### config.mk
export PLATFORM = ihp-sg13g2
export DESIGN_NAME = uart_rx_fifo
export DESIGN_NICKNAME = d
export VERILOG_FILES = /design/src/rtl/uart_pkg.sv /design/src/rtl/sync_fifo.sv /design/src/rtl/uart_rx_fifo.sv
export SDC_FILE = /design/constraint.sdc
export NUM_CORES = 1
export LEC_CHECK = 0
export BUFFER_PORTS_ARGS = -buffer_cell sg13g2_buf_2
export CAP_MARGIN = 40
export CORE_ASPECT_RATIO = 2
export CORE_MARGIN = 17
export CORE_UTILIZATION = 39
export DETAILED_ROUTE_END_ITERATION = 10
export PLACE_DENSITY = 0.61
export SYNTH_ARGS = -nofsm -noshare
export SYNTH_HDL_FRONTEND = slang
export SYNTH_SLANG_ARGS = --single-unit
### constraint.sdc
create_clock -name clk -period 1.3 [get_ports clk]
set_input_delay 0.065 -clock clk [delete_from_list [all_inputs] [get_ports clk]]
set_output_delay 0.065 -clock clk [all_outputs]
set_load 0.02 [all_outputs]
### src/rtl/uart_pkg.sv
// uart_pkg: parity modes, receiver states and vote helper shared by the UART blocks
package uart_pkg;
   typedef enum logic [1:0] {PAR_NONE, PAR_EVEN, PAR_ODD} parity_t;
   typedef enum logic [2:0] {RX_IDLE, RX_START, RX_DATA, RX_PARITY, RX_STOP} rx_state_t;
   function automatic logic maj3(input logic a, input logic b, input logic c);
      return (a & b) | (a & c) | (b & c);
   endfunction
endpackage

### src/rtl/sync_fifo.sv
// sync_fifo: single-clock FIFO, simultaneous push/pop allowed when full, no bypass when empty
module sync_fifo #(
   parameter int WIDTH = 8,
   parameter int DEPTH = 16
) (
   input  logic                   clk,
   input  logic                   reset,
   input  logic                   push,
   input  logic                   pop,
   input  logic [WIDTH-1:0]       din,
   output logic [WIDTH-1:0]       dout,
   output logic                   full,
   output logic                   empty,
   output logic [$clog2(DEPTH):0] count
);
   localparam int AW = $clog2(DEPTH);
   logic [WIDTH-1:0] mem [DEPTH];
   logic [AW-1:0] wr_ptr, rd_ptr;
   logic do_push, do_pop;
   assign full    = count == (AW+1)'(DEPTH);
   assign empty   = count == '0;
   assign do_pop  = pop && !empty;
   assign do_push = push && (!full || do_pop);
   assign dout    = empty ? '0 : mem[rd_ptr];
   // pointers wrap naturally because DEPTH is a power of two
   always_ff @(posedge clk or posedge reset)
      if (reset) begin
         wr_ptr <= '0;
         rd_ptr <= '0;
         count  <= '0;
      end else begin
         wr_ptr <= wr_ptr + AW'(do_push);
         rd_ptr <= rd_ptr + AW'(do_pop);
         count  <= count + (AW+1)'(do_push) - (AW+1)'(do_pop);
      end
   // storage needs no reset; dout is masked while empty
   always_ff @(posedge clk)
      if (do_push) mem[wr_ptr] <= din;
endmodule

### src/rtl/uart_rx_fifo.sv
// uart_rx_fifo: oversampling UART receiver with majority vote feeding a receive FIFO
module uart_rx_fifo
   import uart_pkg::*;
#(
   parameter int      CLKS_PER_BIT = 434,
   parameter int      DATA_BITS    = 8,
   parameter parity_t PARITY       = PAR_NONE,
   parameter int      STOP_BITS    = 1,
   parameter int      FIFO_DEPTH   = 16
) (
   input  logic                        clk,
   input  logic                        reset,
   input  logic                        input_serial,
   output logic                        rx_valid,
   input  logic                        rx_ready,
   output logic [DATA_BITS-1:0]        rx_data,
   output logic                        rx_parity_err,
   output logic                        rx_frame_err,
   output logic                        overrun,
   output logic [$clog2(FIFO_DEPTH):0] fifo_count
);
   localparam int            CW        = $clog2(CLKS_PER_BIT);
   localparam logic [CW-1:0] MID       = CW'((CLKS_PER_BIT - 1) / 2);
   localparam logic [CW-1:0] MID_M1    = MID - CW'(1);
   localparam logic [CW-1:0] MID_P1    = MID + CW'(1);
   localparam logic [CW-1:0] LAST      = CW'(CLKS_PER_BIT - 1);
   localparam logic [2:0]    DLAST     = 3'(DATA_BITS - 1);
   localparam logic          STOP_LAST = (STOP_BITS == 2);
   rx_state_t state, state_n;
   logic sync1, line, maj, at_dec, at_wrap, push, pop, full, empty, stop_idx, par_err, frm_err;
   logic [CW-1:0] cnt;
   logic [2:0] bit_idx;
   logic [1:0] vote;
   logic [DATA_BITS-1:0] shreg;
   logic [DATA_BITS+1:0] head;
   assign at_dec  = cnt == MID_P1;
   assign at_wrap = cnt == LAST;
   assign maj     = maj3(vote[0], vote[1], line);
   assign pop     = rx_valid && rx_ready;
   assign rx_valid      = !empty;
   assign rx_data       = head[DATA_BITS+1:2];
   assign rx_parity_err = head[1];
   assign rx_frame_err  = head[0];
   // two-flop synchronizer, idles high
   always_ff @(posedge clk or posedge reset)
      if (reset) {line, sync1} <= 2'b11;
      else {line, sync1} <= {sync1, input_serial};
   // state register
   always_ff @(posedge clk or posedge reset)
      if (reset) state <= RX_IDLE;
      else state <= state_n;
   // next state; push fires at the last stop-bit decision so the next start edge is caught early
   always_comb begin
      state_n = state;
      push    = 1'b0;
      case (state)
         RX_IDLE:   if (!line) state_n = RX_START;
         RX_START:  if (at_dec && maj) state_n = RX_IDLE;
                    else if (at_wrap) state_n = RX_DATA;
         RX_DATA:   if (at_wrap && bit_idx == DLAST) state_n = (PARITY == PAR_NONE) ? RX_STOP : RX_PARITY;
         RX_PARITY: if (at_wrap) state_n = RX_STOP;
         RX_STOP:   if (at_dec && stop_idx == STOP_LAST) begin
                       state_n = RX_IDLE;
                       push    = 1'b1;
                    end
         default:   state_n = RX_IDLE;
      endcase
   end
   // bit timing, vote samples, shift register and error flags; the falling-edge cycle counts as 0
   always_ff @(posedge clk or posedge reset)
      if (reset) begin
         cnt      <= '0;
         vote     <= '0;
         bit_idx  <= '0;
         stop_idx <= 1'b0;
         shreg    <= '0;
         par_err  <= 1'b0;
         frm_err  <= 1'b0;
         overrun  <= 1'b0;
      end else begin
         cnt <= (state_n == RX_IDLE) ? '0 : (state == RX_IDLE) ? CW'(1) : at_wrap ? '0 : cnt + CW'(1);
         if (cnt == MID_M1) vote[0] <= line;
         if (cnt == MID) vote[1] <= line;
         if (state == RX_IDLE) begin
            bit_idx  <= '0;
            stop_idx <= 1'b0;
            par_err  <= 1'b0;
            frm_err  <= 1'b0;
         end
         if (state == RX_DATA && at_dec) shreg[bit_idx] <= maj;
         if (state == RX_DATA && at_wrap) bit_idx <= (bit_idx == DLAST) ? '0 : bit_idx + 3'd1;
         if (state == RX_PARITY && at_dec) par_err <= ^shreg ^ maj ^ (PARITY == PAR_ODD);
         if (state == RX_STOP && at_dec && !maj) frm_err <= 1'b1;
         if (state == RX_STOP && at_wrap) stop_idx <= 1'b1;
         overrun <= push && full && !pop;
      end
   sync_fifo #(.WIDTH(DATA_BITS + 2), .DEPTH(FIFO_DEPTH)) u_fifo (
      .clk   (clk),
      .reset (reset),
      .push  (push),
      .pop   (pop),
      .din   ({shreg, par_err, frm_err | !maj}),
      .dout  (head),
      .full  (full),
      .empty (empty),
      .count (fifo_count)
   );
endmodule

==> qor.yml, run 1 <==
htreeDepth: 2
numCtsBuffers: 31
reg2regPathDepth: 9
ff2ff_setup_slack_ps: -70
vias: 6098
drv_cap: 0
violations: "negative setup slack"
grt_overflow: 0
grt_pass1_wl_um: 49300
cp.required_ps: 1240
netlist-cell-type-count: 34
slew_viol_final: 0
multiInputGateArea_sq_um: 7090
cp.depth: 7
max_freq_ghz: 0.724
clock_sinks: 204
worst_clock_skew_ps: 8.69
power.leakage_nw: 1580
n_antenna_cell: 0
cts_tree: "built"
place_congestion: 0.465
totalWireLength_um: 32700
synth_seq_area_share_pct: 55.7
regArea_sq_um: 10000
critPathMaxStageDelay_ps: 220
post_drt_wl_per_cell_um: 32.3
synth_area_leader_cell: "dfrbpq_1"
grt_max_degree: 9
yosysTopAreaCellShare_pct: 55.7
clkLatencyLatePin_ps: 250
placementRows: 79
outcome: "finished with violations"
layout-drive-gt1-share_pct: 15.9
r2r_start: "cnt[6]"
holdPathEnd: "u_fifo.count[0]"
postLayoutSetupSlackWorst_ps: -81.3
min_period_ps: 1380
clk_pin_slew_ps: 20
crit_buf_inv: 4
avgSynthCellArea_sq_um: 25.1
grt_pass1_vias: 6360
die_y_um: 337
ys_seq_elements: 204
drt-initial-drc-count: 334
whs_ps: 137
fillers: 2455
layout.cells.non_filler: 1013
peakVddDrop_v: 0.0129
crit_type: "reg -> out"
synth_most_common_cell: "dfrbpq_1"
period_share_pct: 106
die_area_sq_um: 62600
worstHoldStart: "rx_ready"
io_pins: 21
syn_inst: 715
cts_buffer_depth: 3
dp_hpwl_um: 24400
fin_nets: 1016
dpl_worst_slack_ps: -195
cp_top_family: "multiplexers"
antenna_found_initial: 0
track_usage_pct: 7.10
synthFlopType: "dfrbpq_1"
holdPathStages: 5
rsz0062_at_grt: "yes"
arrival_ps: 1320
synth_area_sq_um: 17900
crit_start: "u_fifo.rd_ptr[2]"
postRouteAntennaNets: 0
cp_cell_sequence: "buf_8 -> buf_16 -> buf_16 -> mux4_1 -> mux4_1 -> and2_2 -> buf_8"
area_growth_pct: 25.1
drv_fanout: 0
tns_ps: -3830
viasPerCell: 6.02
finalSetupViolCount: 114
tapCellCount: 0
worst_path_max_delay_cell: "dfrbpq_2"
yosys_warnings: 1
synth_top_cells_by_area: "dfrbpq_1 (56%), mux2_1 (17%), mux4_1 (11%)"
ys_top_cells_by_count: "dfrbpq_1 (204), mux2_1 (172), mux4_1 (50)"
endpoint_kind: "output port"
p_per_area_nw_per_um2: 660
hold_violations: 0
start_util_pct: 39.7
cp_max_fo: 8
start_kind: "flip-flop"
place_inst: 952
total_power_w: 0.0148
dr.pass1.iters: 4
post-route-drc-count: 0
root_buffer: "buf_16"
worstMarginPinSlew_ps: 290
core-area_sq_um: 45200
relSlewSlack_pct: 88.4
die_width_um: 186
portBuffers: 20
hold_class: "in -> reg"
r2r_end: "u_fifo.mem[14][8]"
==> kinds of logic (layout without fill, tap and decap cells) <==
kind of cell | count (synthesis) | after routing | share of synthesized area [%]
compound gates | 30 | 30 | 1.62
xor+xnor | 27 | 27 | 2.19
buf+inv | 89 | 228 | 4.99
flops | 204 | 204 | 55.7
mux | 222 | 222 | 28.0
other cells | 1 | 160 | 0.0405
simple gates | 142 | 142 | 7.42
==> power by group <==
part           switching, W  total [W]  internal, W
Clock               0.00191    0.00560      0.00370
Sequential        0.0000256    0.00863      0.00861
Combinational      0.000300   0.000587     0.000287
==> worst min-delay path: stages <==
cell and delay, ps:
buf_2 60, inv_1 40, nand2_1 60, o21ai_1 70, xnor2_1 60
==> layer usage <==
metal	vias to the layer above	track usage, %	wire (um)	part of all wire [%]
Metal1	3226	-	-	-
Metal2	2767	20.3	20100	61
Metal3	105	9.11	11700	36
Metal4	0	0.0905	914	2.8
Metal5	-	0	0	0
==> stage by stage <==
| stage | utilization, % | cell area [sq um] |
|---|---|---|
| floorplan | - | 19100 |
| global placement | 44.0 | 19900 |
| detailed placement | 44.0 | 19900 |
| CTS | 48.7 | 22000 |
| global route | 49.7 | 22400 |
| finish | 49.7 | 22400 |
==> sequential cells by signal, summed over array words and instances (netlist names) <==
signal         count
shreg              8
vote               2
par_err            1
cnt                9
u_fifo.rd_ptr      4
overrun            1
state              3
line               1
bit_idx            3
u_fifo.count       5
sync1              1
stop_idx           1
u_fifo.wr_ptr      4
u_fifo.mem       160
frm_err            1
==> timing repair <==
action | CTS | global route
setup endpoints to repair | 183 | 195
endpoints found under the hold margin | 1 | 0
setup buffers | 22 | 10
pin swaps | 14 | 9
resized for setup | 57 | 40
hold buffers | 1 | 0
cloned | 0 | 0
==> layout make-up <==
class / count / share of cell area [%]
Tie cell: 160 / 5.17
Clock inverter: 1 / 0.0485
Sequential cell: 204 / 44.6
Multi-Input combinational cell: 421 / 31.6
Clock buffer: 33 / 6.67
Timing Repair Buffer: 182 / 11.6
Inverter: 12 / 0.299
==> worst max-delay path by stage <==
stage / to / slack, ps
after floorplan: u_fifo.mem[8][2] / -80
after global routing: rx_parity_err / -200
after detailed placement: u_fifo.mem[14][7] / -190
after global placement: u_fifo.mem[14][4] / -190
after CTS: rx_parity_err / -140
final: rx_data[0] / -80
==> layout by cell type (no fill, tap or decap), types with 2 or more instances in the layout <==
master,instances
nor3_2,4
nor2_2,4
dfrbpq_2,5
buf_2,36
and2_1,15
nor2_1,24
nand2_2,2
nor3_1,2
and2_2,3
xor2_1,6
nor2b_1,12
mux2_1,172
nor4_2,3
nand4_1,14
buf_4,9
or2_1,5
a21o_1,2
a21oi_1,10
nand3_1,14
nand2_1,19
o21ai_1,14
a22oi_1,3
and4_2,2
buf_8,40
nand2b_1,6
xnor2_1,21
buf_1,83
nand3b_1,2
mux4_1,50
dfrbpq_1,199
and3_2,4
inv_1,11
and4_1,4
tiehi,160
buf_16,46
(Power assumes the default switching activity.)
==> run 2: changes to the inputs <==
--- a/config.mk
+++ b/config.mk
@@ -5,13 +5,14 @@
 export SDC_FILE = /design/constraint.sdc
 export NUM_CORES = 1
 export LEC_CHECK = 0
+export ABC_CLOCK_PERIOD_IN_PS = 1800
 export BUFFER_PORTS_ARGS = -buffer_cell sg13g2_buf_2
 export CAP_MARGIN = 40
 export CORE_ASPECT_RATIO = 2
 export CORE_MARGIN = 17
 export CORE_UTILIZATION = 39
 export DETAILED_ROUTE_END_ITERATION = 10
-export PLACE_DENSITY = 0.61
+export PLACE_DENSITY = 0.59
 export SYNTH_ARGS = -nofsm -noshare
 export SYNTH_HDL_FRONTEND = slang
 export SYNTH_SLANG_ARGS = --single-unit
==> constraint.sdc (replaced) <==
create_clock -name clk -period 1.8 [get_ports clk]
set_input_delay 0.09 -clock clk [delete_from_list [all_inputs] [get_ports clk]]
set_output_delay 0.09 -clock clk [all_outputs]
set_load 0.02 [all_outputs]
==> run 2 against run 1 <==
Effect of this change: the run now ends clean; largest cell class unchanged; die area is the same; design area shrank 7.4%; clock-buffer cell count is the same; critical path type is now reg -> reg; clock power shrank 28%.
==> qor.yml, run 2 (synthesis gave the netlist of run 1 again) <==
outcome: "finished clean"
crit_type: "reg -> reg"
place_area_sq_um: 19300
start_util_pct: 39.7
grt_max_degree: 9
total_power_w: 0.0106
fillers: 2541
period_share_pct: 90.6
largest_reg_flops: 160
drv_fanout: 0
largest-register: "u_fifo.mem"
antenna_found_initial: 0
postLayoutSetupSlackWorst_ps: 169
dpl_worst_slack_ps: 154
postRouteAntennaNets: 0
p_per_area_nw_per_um2: 511
dp_hpwl_um: 23400
die_area_sq_um: 62600
worst_clock_skew_ps: 6.18
slew_viol_final: 0
min_period_ps: 1630
portBuffers: 20
worstMarginPinSlew_ps: 430
whs_ps: 80.0
dr.pass1.iters: 4
cp_max_fo: 7
root_buffer: "buf_16"
relSlewSlack_pct: 82.8
max_freq_ghz: 0.613
grt_overflow: 0
area_growth_pct: 15.9
reg_top3: "u_fifo.mem (160), cnt (9), shreg (8)"
fin_nets: 951
cp.required_ps: 1930
clock_sinks: 204
rsz0062_at_grt: "no"
clk_pin_slew_ps: 30
cp_cell_sequence: "nand2_1 -> nor4_2 -> and3_1 -> buf_1 -> nand4_1 -> buf_1 -> mux2_1"
numCtsBuffers: 31
grt_pass1_wl_um: 45900
post_drt_wl_per_cell_um: 32.1
hold_violations: 0
crit_buf_inv: 2
critPathMaxStageDelay_ps: 260
cp_common_cell: "buf_1"
cts_tree: "built"
final_common_cell: "dfrbpq_1"
peakVddDrop_v: 0.0127
hold_class: "in -> reg"
start_kind: "flip-flop"
grt_pass1_vias: 6076
drt-initial-drc-count: 305
die_y_um: 337
htreeDepth: 2
cts_buffer_depth: 3
endpoint_kind: "flip-flop"
totalWireLength_um: 30400
worst_path_max_delay_cell: "nand4_1"
drv_cap: 0
finalSetupViolCount: 0
die_width_um: 186
power.leakage_nw: 1650
layout_common_cells: "dfrbpq_1 (204), mux2_1 (172), tiehi (160), buf_1 (76), mux4_1 (50)"
place_congestion: 0.463
clkLatencyLatePin_ps: 250
core-area_sq_um: 45200
viasPerCell: 6.07
placementRows: 79
layout-drive-gt1-share_pct: 8.44
vias: 5758
cts_setup_buffers: 0
post-route-drc-count: 0
tapCellCount: 0
io_pins: 21
cp_top_family: "simple AND/OR/NAND/NOR gates"
track_usage_pct: 6.61
final_cell_area_sq_um: 20800
tns_ps: 0
arrival_ps: 1760
n_antenna_cell: 0
-- run 2: power breakdown --
part           switching (W)  total [W]  internal (W)
logic               0.000165   0.000323      0.000159
registers          0.0000475    0.00626       0.00621
clock network        0.00136    0.00403       0.00267
total                0.00157     0.0106       0.00904
-- run 2: worst reg2reg max path: cells and delay by family, from the launching register on --
| family | cells | stage delay (ps) |
|---|---|---|
| buffers and inverters | 2 | 370 |
| DFF | 1 | 210 |
| muxes | 1 | 160 |
| and+or+nand+nor | 4 | 770 |
-- run 2: final timing paths --
check	cells after the start	slack, ps	end	start
min reg2reg	0	190	line	sync1
max in group asynchronous	4	1150	shreg[2]	reset
min in group asynchronous	2	180	u_fifo.rd_ptr[0]	reset
min	3	80	u_fifo.rd_ptr[0]	rx_ready
max reg2reg	7	170	u_fifo.mem[11][3]	cnt[4]
max	7	170	u_fifo.mem[11][3]	cnt[4]
-- run 2: cell type report --
| class | instances | area (sq um) | share of cell area [%] |
|---|---|---|---|
| sequential | 204 | 9990 | 48.1 |
| clock inverter | 1 | 10.9 | 0.0524 |
| inverter | 12 | 65.3 | 0.314 |
| multi-input combinational | 421 | 7040 | 33.9 |
| timing repair buffer | 117 | 1010 | 4.88 |
| tie | 160 | 1160 | 5.59 |
| clock buffer | 33 | 1500 | 7.20 |
-- run 2: routing by layer --
metal,share of wire (%),vias to the layer above,routed length [um],GRT usage (%)
Metal4,0.85,0,259,0
Metal3,38,42,11400,8.96
Metal5,0,-,0,0
Metal2,62,2628,18800,18.4
Metal1,-,3088,-,-
-- run 2: stage by stage --
| stage | std cells | utilization (%) |
|---|---|---|
| floorplan | 874 | - |
| global placement | 913 | 42.6 |
| detailed placement | 913 | 42.6 |
| CTS | 948 | 46.0 |
| global route | 948 | 46.0 |
| finish | 948 | 46.0 |
-- run 2: repair_timing --
item	4_1_cts	5_1_grt
endpoints found under the setup margin	0	10
hold endpoints to repair	1	0
hold buffers	1	0
resized for setup	0	1
==> run 3: changes to the inputs <==
--- a/config.mk
+++ b/config.mk
@@ -9,7 +9,7 @@
 export BUFFER_PORTS_ARGS = -buffer_cell sg13g2_buf_2
 export CAP_MARGIN = 40
 export CORE_ASPECT_RATIO = 2
-export CORE_MARGIN = 17
+export CORE_MARGIN = 20
 export CORE_UTILIZATION = 39
 export DETAILED_ROUTE_END_ITERATION = 10
 export PLACE_DENSITY = 0.59
==> run 3 against run 2 <==
Effect of this change: sequential share of layout area increased by 0.13 points; register-to-register slack got worse by 50 ps; fmax decreased by 2.7%.
==> qor.yml, run 3 (synthesis gave the netlist of run 1 again) <==
slew_viol_final: 0
die_y_um: 343
power.leakage_nw: 1640
hold_violations: 0
io_pins: 21
track_usage_pct: 6.40
postRouteAntennaNets: 0
antenna_found_initial: 0
tapCellCount: 0
fin_nets: 951
worstMarginPinSlew_ps: 381
p_per_area_nw_per_um2: 512
core-area_sq_um: 45200
post_drt_wl_per_cell_um: 32.6
place_area_sq_um: 19200
worstHoldStart: "rx_ready"
clk_pin_slew_ps: 30
placementRows: 79
max_freq_ghz: 0.597
min_period_ps: 1680
htreeDepth: 2
grt_pass1_wl_um: 46700
cts_setup_buffers: 0
final_common_cell: "dfrbpq_1"
largest-register: "u_fifo.mem"
holdPathEnd: "u_fifo.rd_ptr[0]"
tns_ps: 0
grt_pass1_vias: 6145
reg_top3: "u_fifo.mem (160), cnt (9), shreg (8)"
post-route-drc-count: 0
outcome: "finished clean"
critPathMaxStageDelay_ps: 250
whs_ps: 78.3
peakVddDrop_v: 0.00913
cp.required_ps: 1930
vias: 5826
layout-drive-gt1-share_pct: 8.12
cp_max_fo: 8
grt_overflow: 0
numCtsBuffers: 31
start_util_pct: 39.7
cp_top_family: "simple AND/OR/NAND/NOR gates"
finalSetupViolCount: 0
worst_clock_skew_ps: 7.13
relSlewSlack_pct: 84.8
r2r_start: "cnt[0]"
postLayoutCoreUtil_pct: 45.9
endpoint_kind: "flip-flop"
rsz0062_at_grt: "no"
crit_buf_inv: 2
start_kind: "flip-flop"
portBuffers: 20
crit_type: "reg -> reg"
hold_class: "in -> reg"
area_growth_pct: 15.6
root_buffer: "buf_16"
dr.pass1.iters: 4
cp_common_cell: "buf_1"
reg2regPathDepth: 7
cp_cell_sequence: "and2_1 -> and4_1 -> and3_1 -> buf_1 -> nand4_1 -> buf_1 -> mux2_1"
die_area_sq_um: 65800
arrival_ps: 1800
final_cell_area_sq_um: 20700
clkLatencyLatePin_ps: 250
dp_hpwl_um: 23700
r2r_end: "u_fifo.mem[3][4]"
cts_buffer_depth: 3
n_antenna_cell: 0
drt-initial-drc-count: 314
largest_reg_flops: 160
worst_path_max_delay_cell: "dfrbpq_1"
drv_cap: 0
drv_fanout: 0
die_width_um: 192
layout_common_cells: "dfrbpq_1 (204), mux2_1 (172), tiehi (160), buf_1 (78), mux4_1 (50)"
holdPathStages: 3
totalWireLength_um: 30900
place_congestion: 0.471
viasPerCell: 6.15
ff2ff_setup_slack_ps: 120
fillers: 2561
clock_sinks: 204
period_share_pct: 93.1
grt_max_degree: 9
cts_tree: "built"
## run 3: layer usage
metal	up-vias	track usage (%)	wire, um
Metal5	-	0	0
Metal4	0	0.384	619
Metal3	62	8.21	11300
Metal2	2669	18.1	19000
Metal1	3095	-	-
## run 3: layout make-up
type | instances | area (sq um) | share of cell area (%)
multi-input cells | 421 | 7040 | 34.0
tie cells | 160 | 1160 | 5.60
repair buffers | 117 | 963 | 4.65
clock inverters | 1 | 10.9 | 0.0525
clock buffers | 33 | 1500 | 7.22
flip-flops and latches | 204 | 9990 | 48.2
inverters | 12 | 65.3 | 0.315
## run 3: worst max path at each step
stage | start | end | slack (ps) | cells past startpoint
6_report | cnt[0] | u_fifo.mem[3][4] | 120 | 7
5_1_grt | cnt[0] | u_fifo.mem[3][4] | 10 | 7
4_1_cts | u_fifo.rd_ptr[2] | rx_parity_err | 80 | 6
3_5_place_dp | cnt[0] | u_fifo.mem[7][2] | 130 | 7
3_3_place_gp | cnt[0] | u_fifo.mem[7][2] | 150 | 7
2_1_floorplan | state[2] | u_fifo.mem[8][2] | 410 | 10
## run 3: what timing repair did
item,in CTS,in global routing
hold endpoints to repair,1,0
hold buffers,1,0
endpoints found under the setup margin,0,5
gates resized for setup,0,1
## run 3: worst min-delay path, cell delays in order
cell	delay, ps
buf_2	100
nand2_1	50
xnor2_1	50
## run 3: power by group
part / total, W / internal (W) / switching, W
Sequential: 0.00626 / 0.00621 / 0.0000446
Combinational: 0.000330 / 0.000160 / 0.000170
Clock: 0.00403 / 0.00267 / 0.00136
Total: 0.0106 / 0.00904 / 0.00157
## run 3: metrics by stage
step	power, W	std cells	worst slack (ps)
after floorplan	0.00658	874	409
after global routing	0.0109	948	11.8
after CTS	0.0107	948	83.9
final	0.0106	948	124
after global placement	0.00663	913	145
after detailed placement	0.00663	913	126
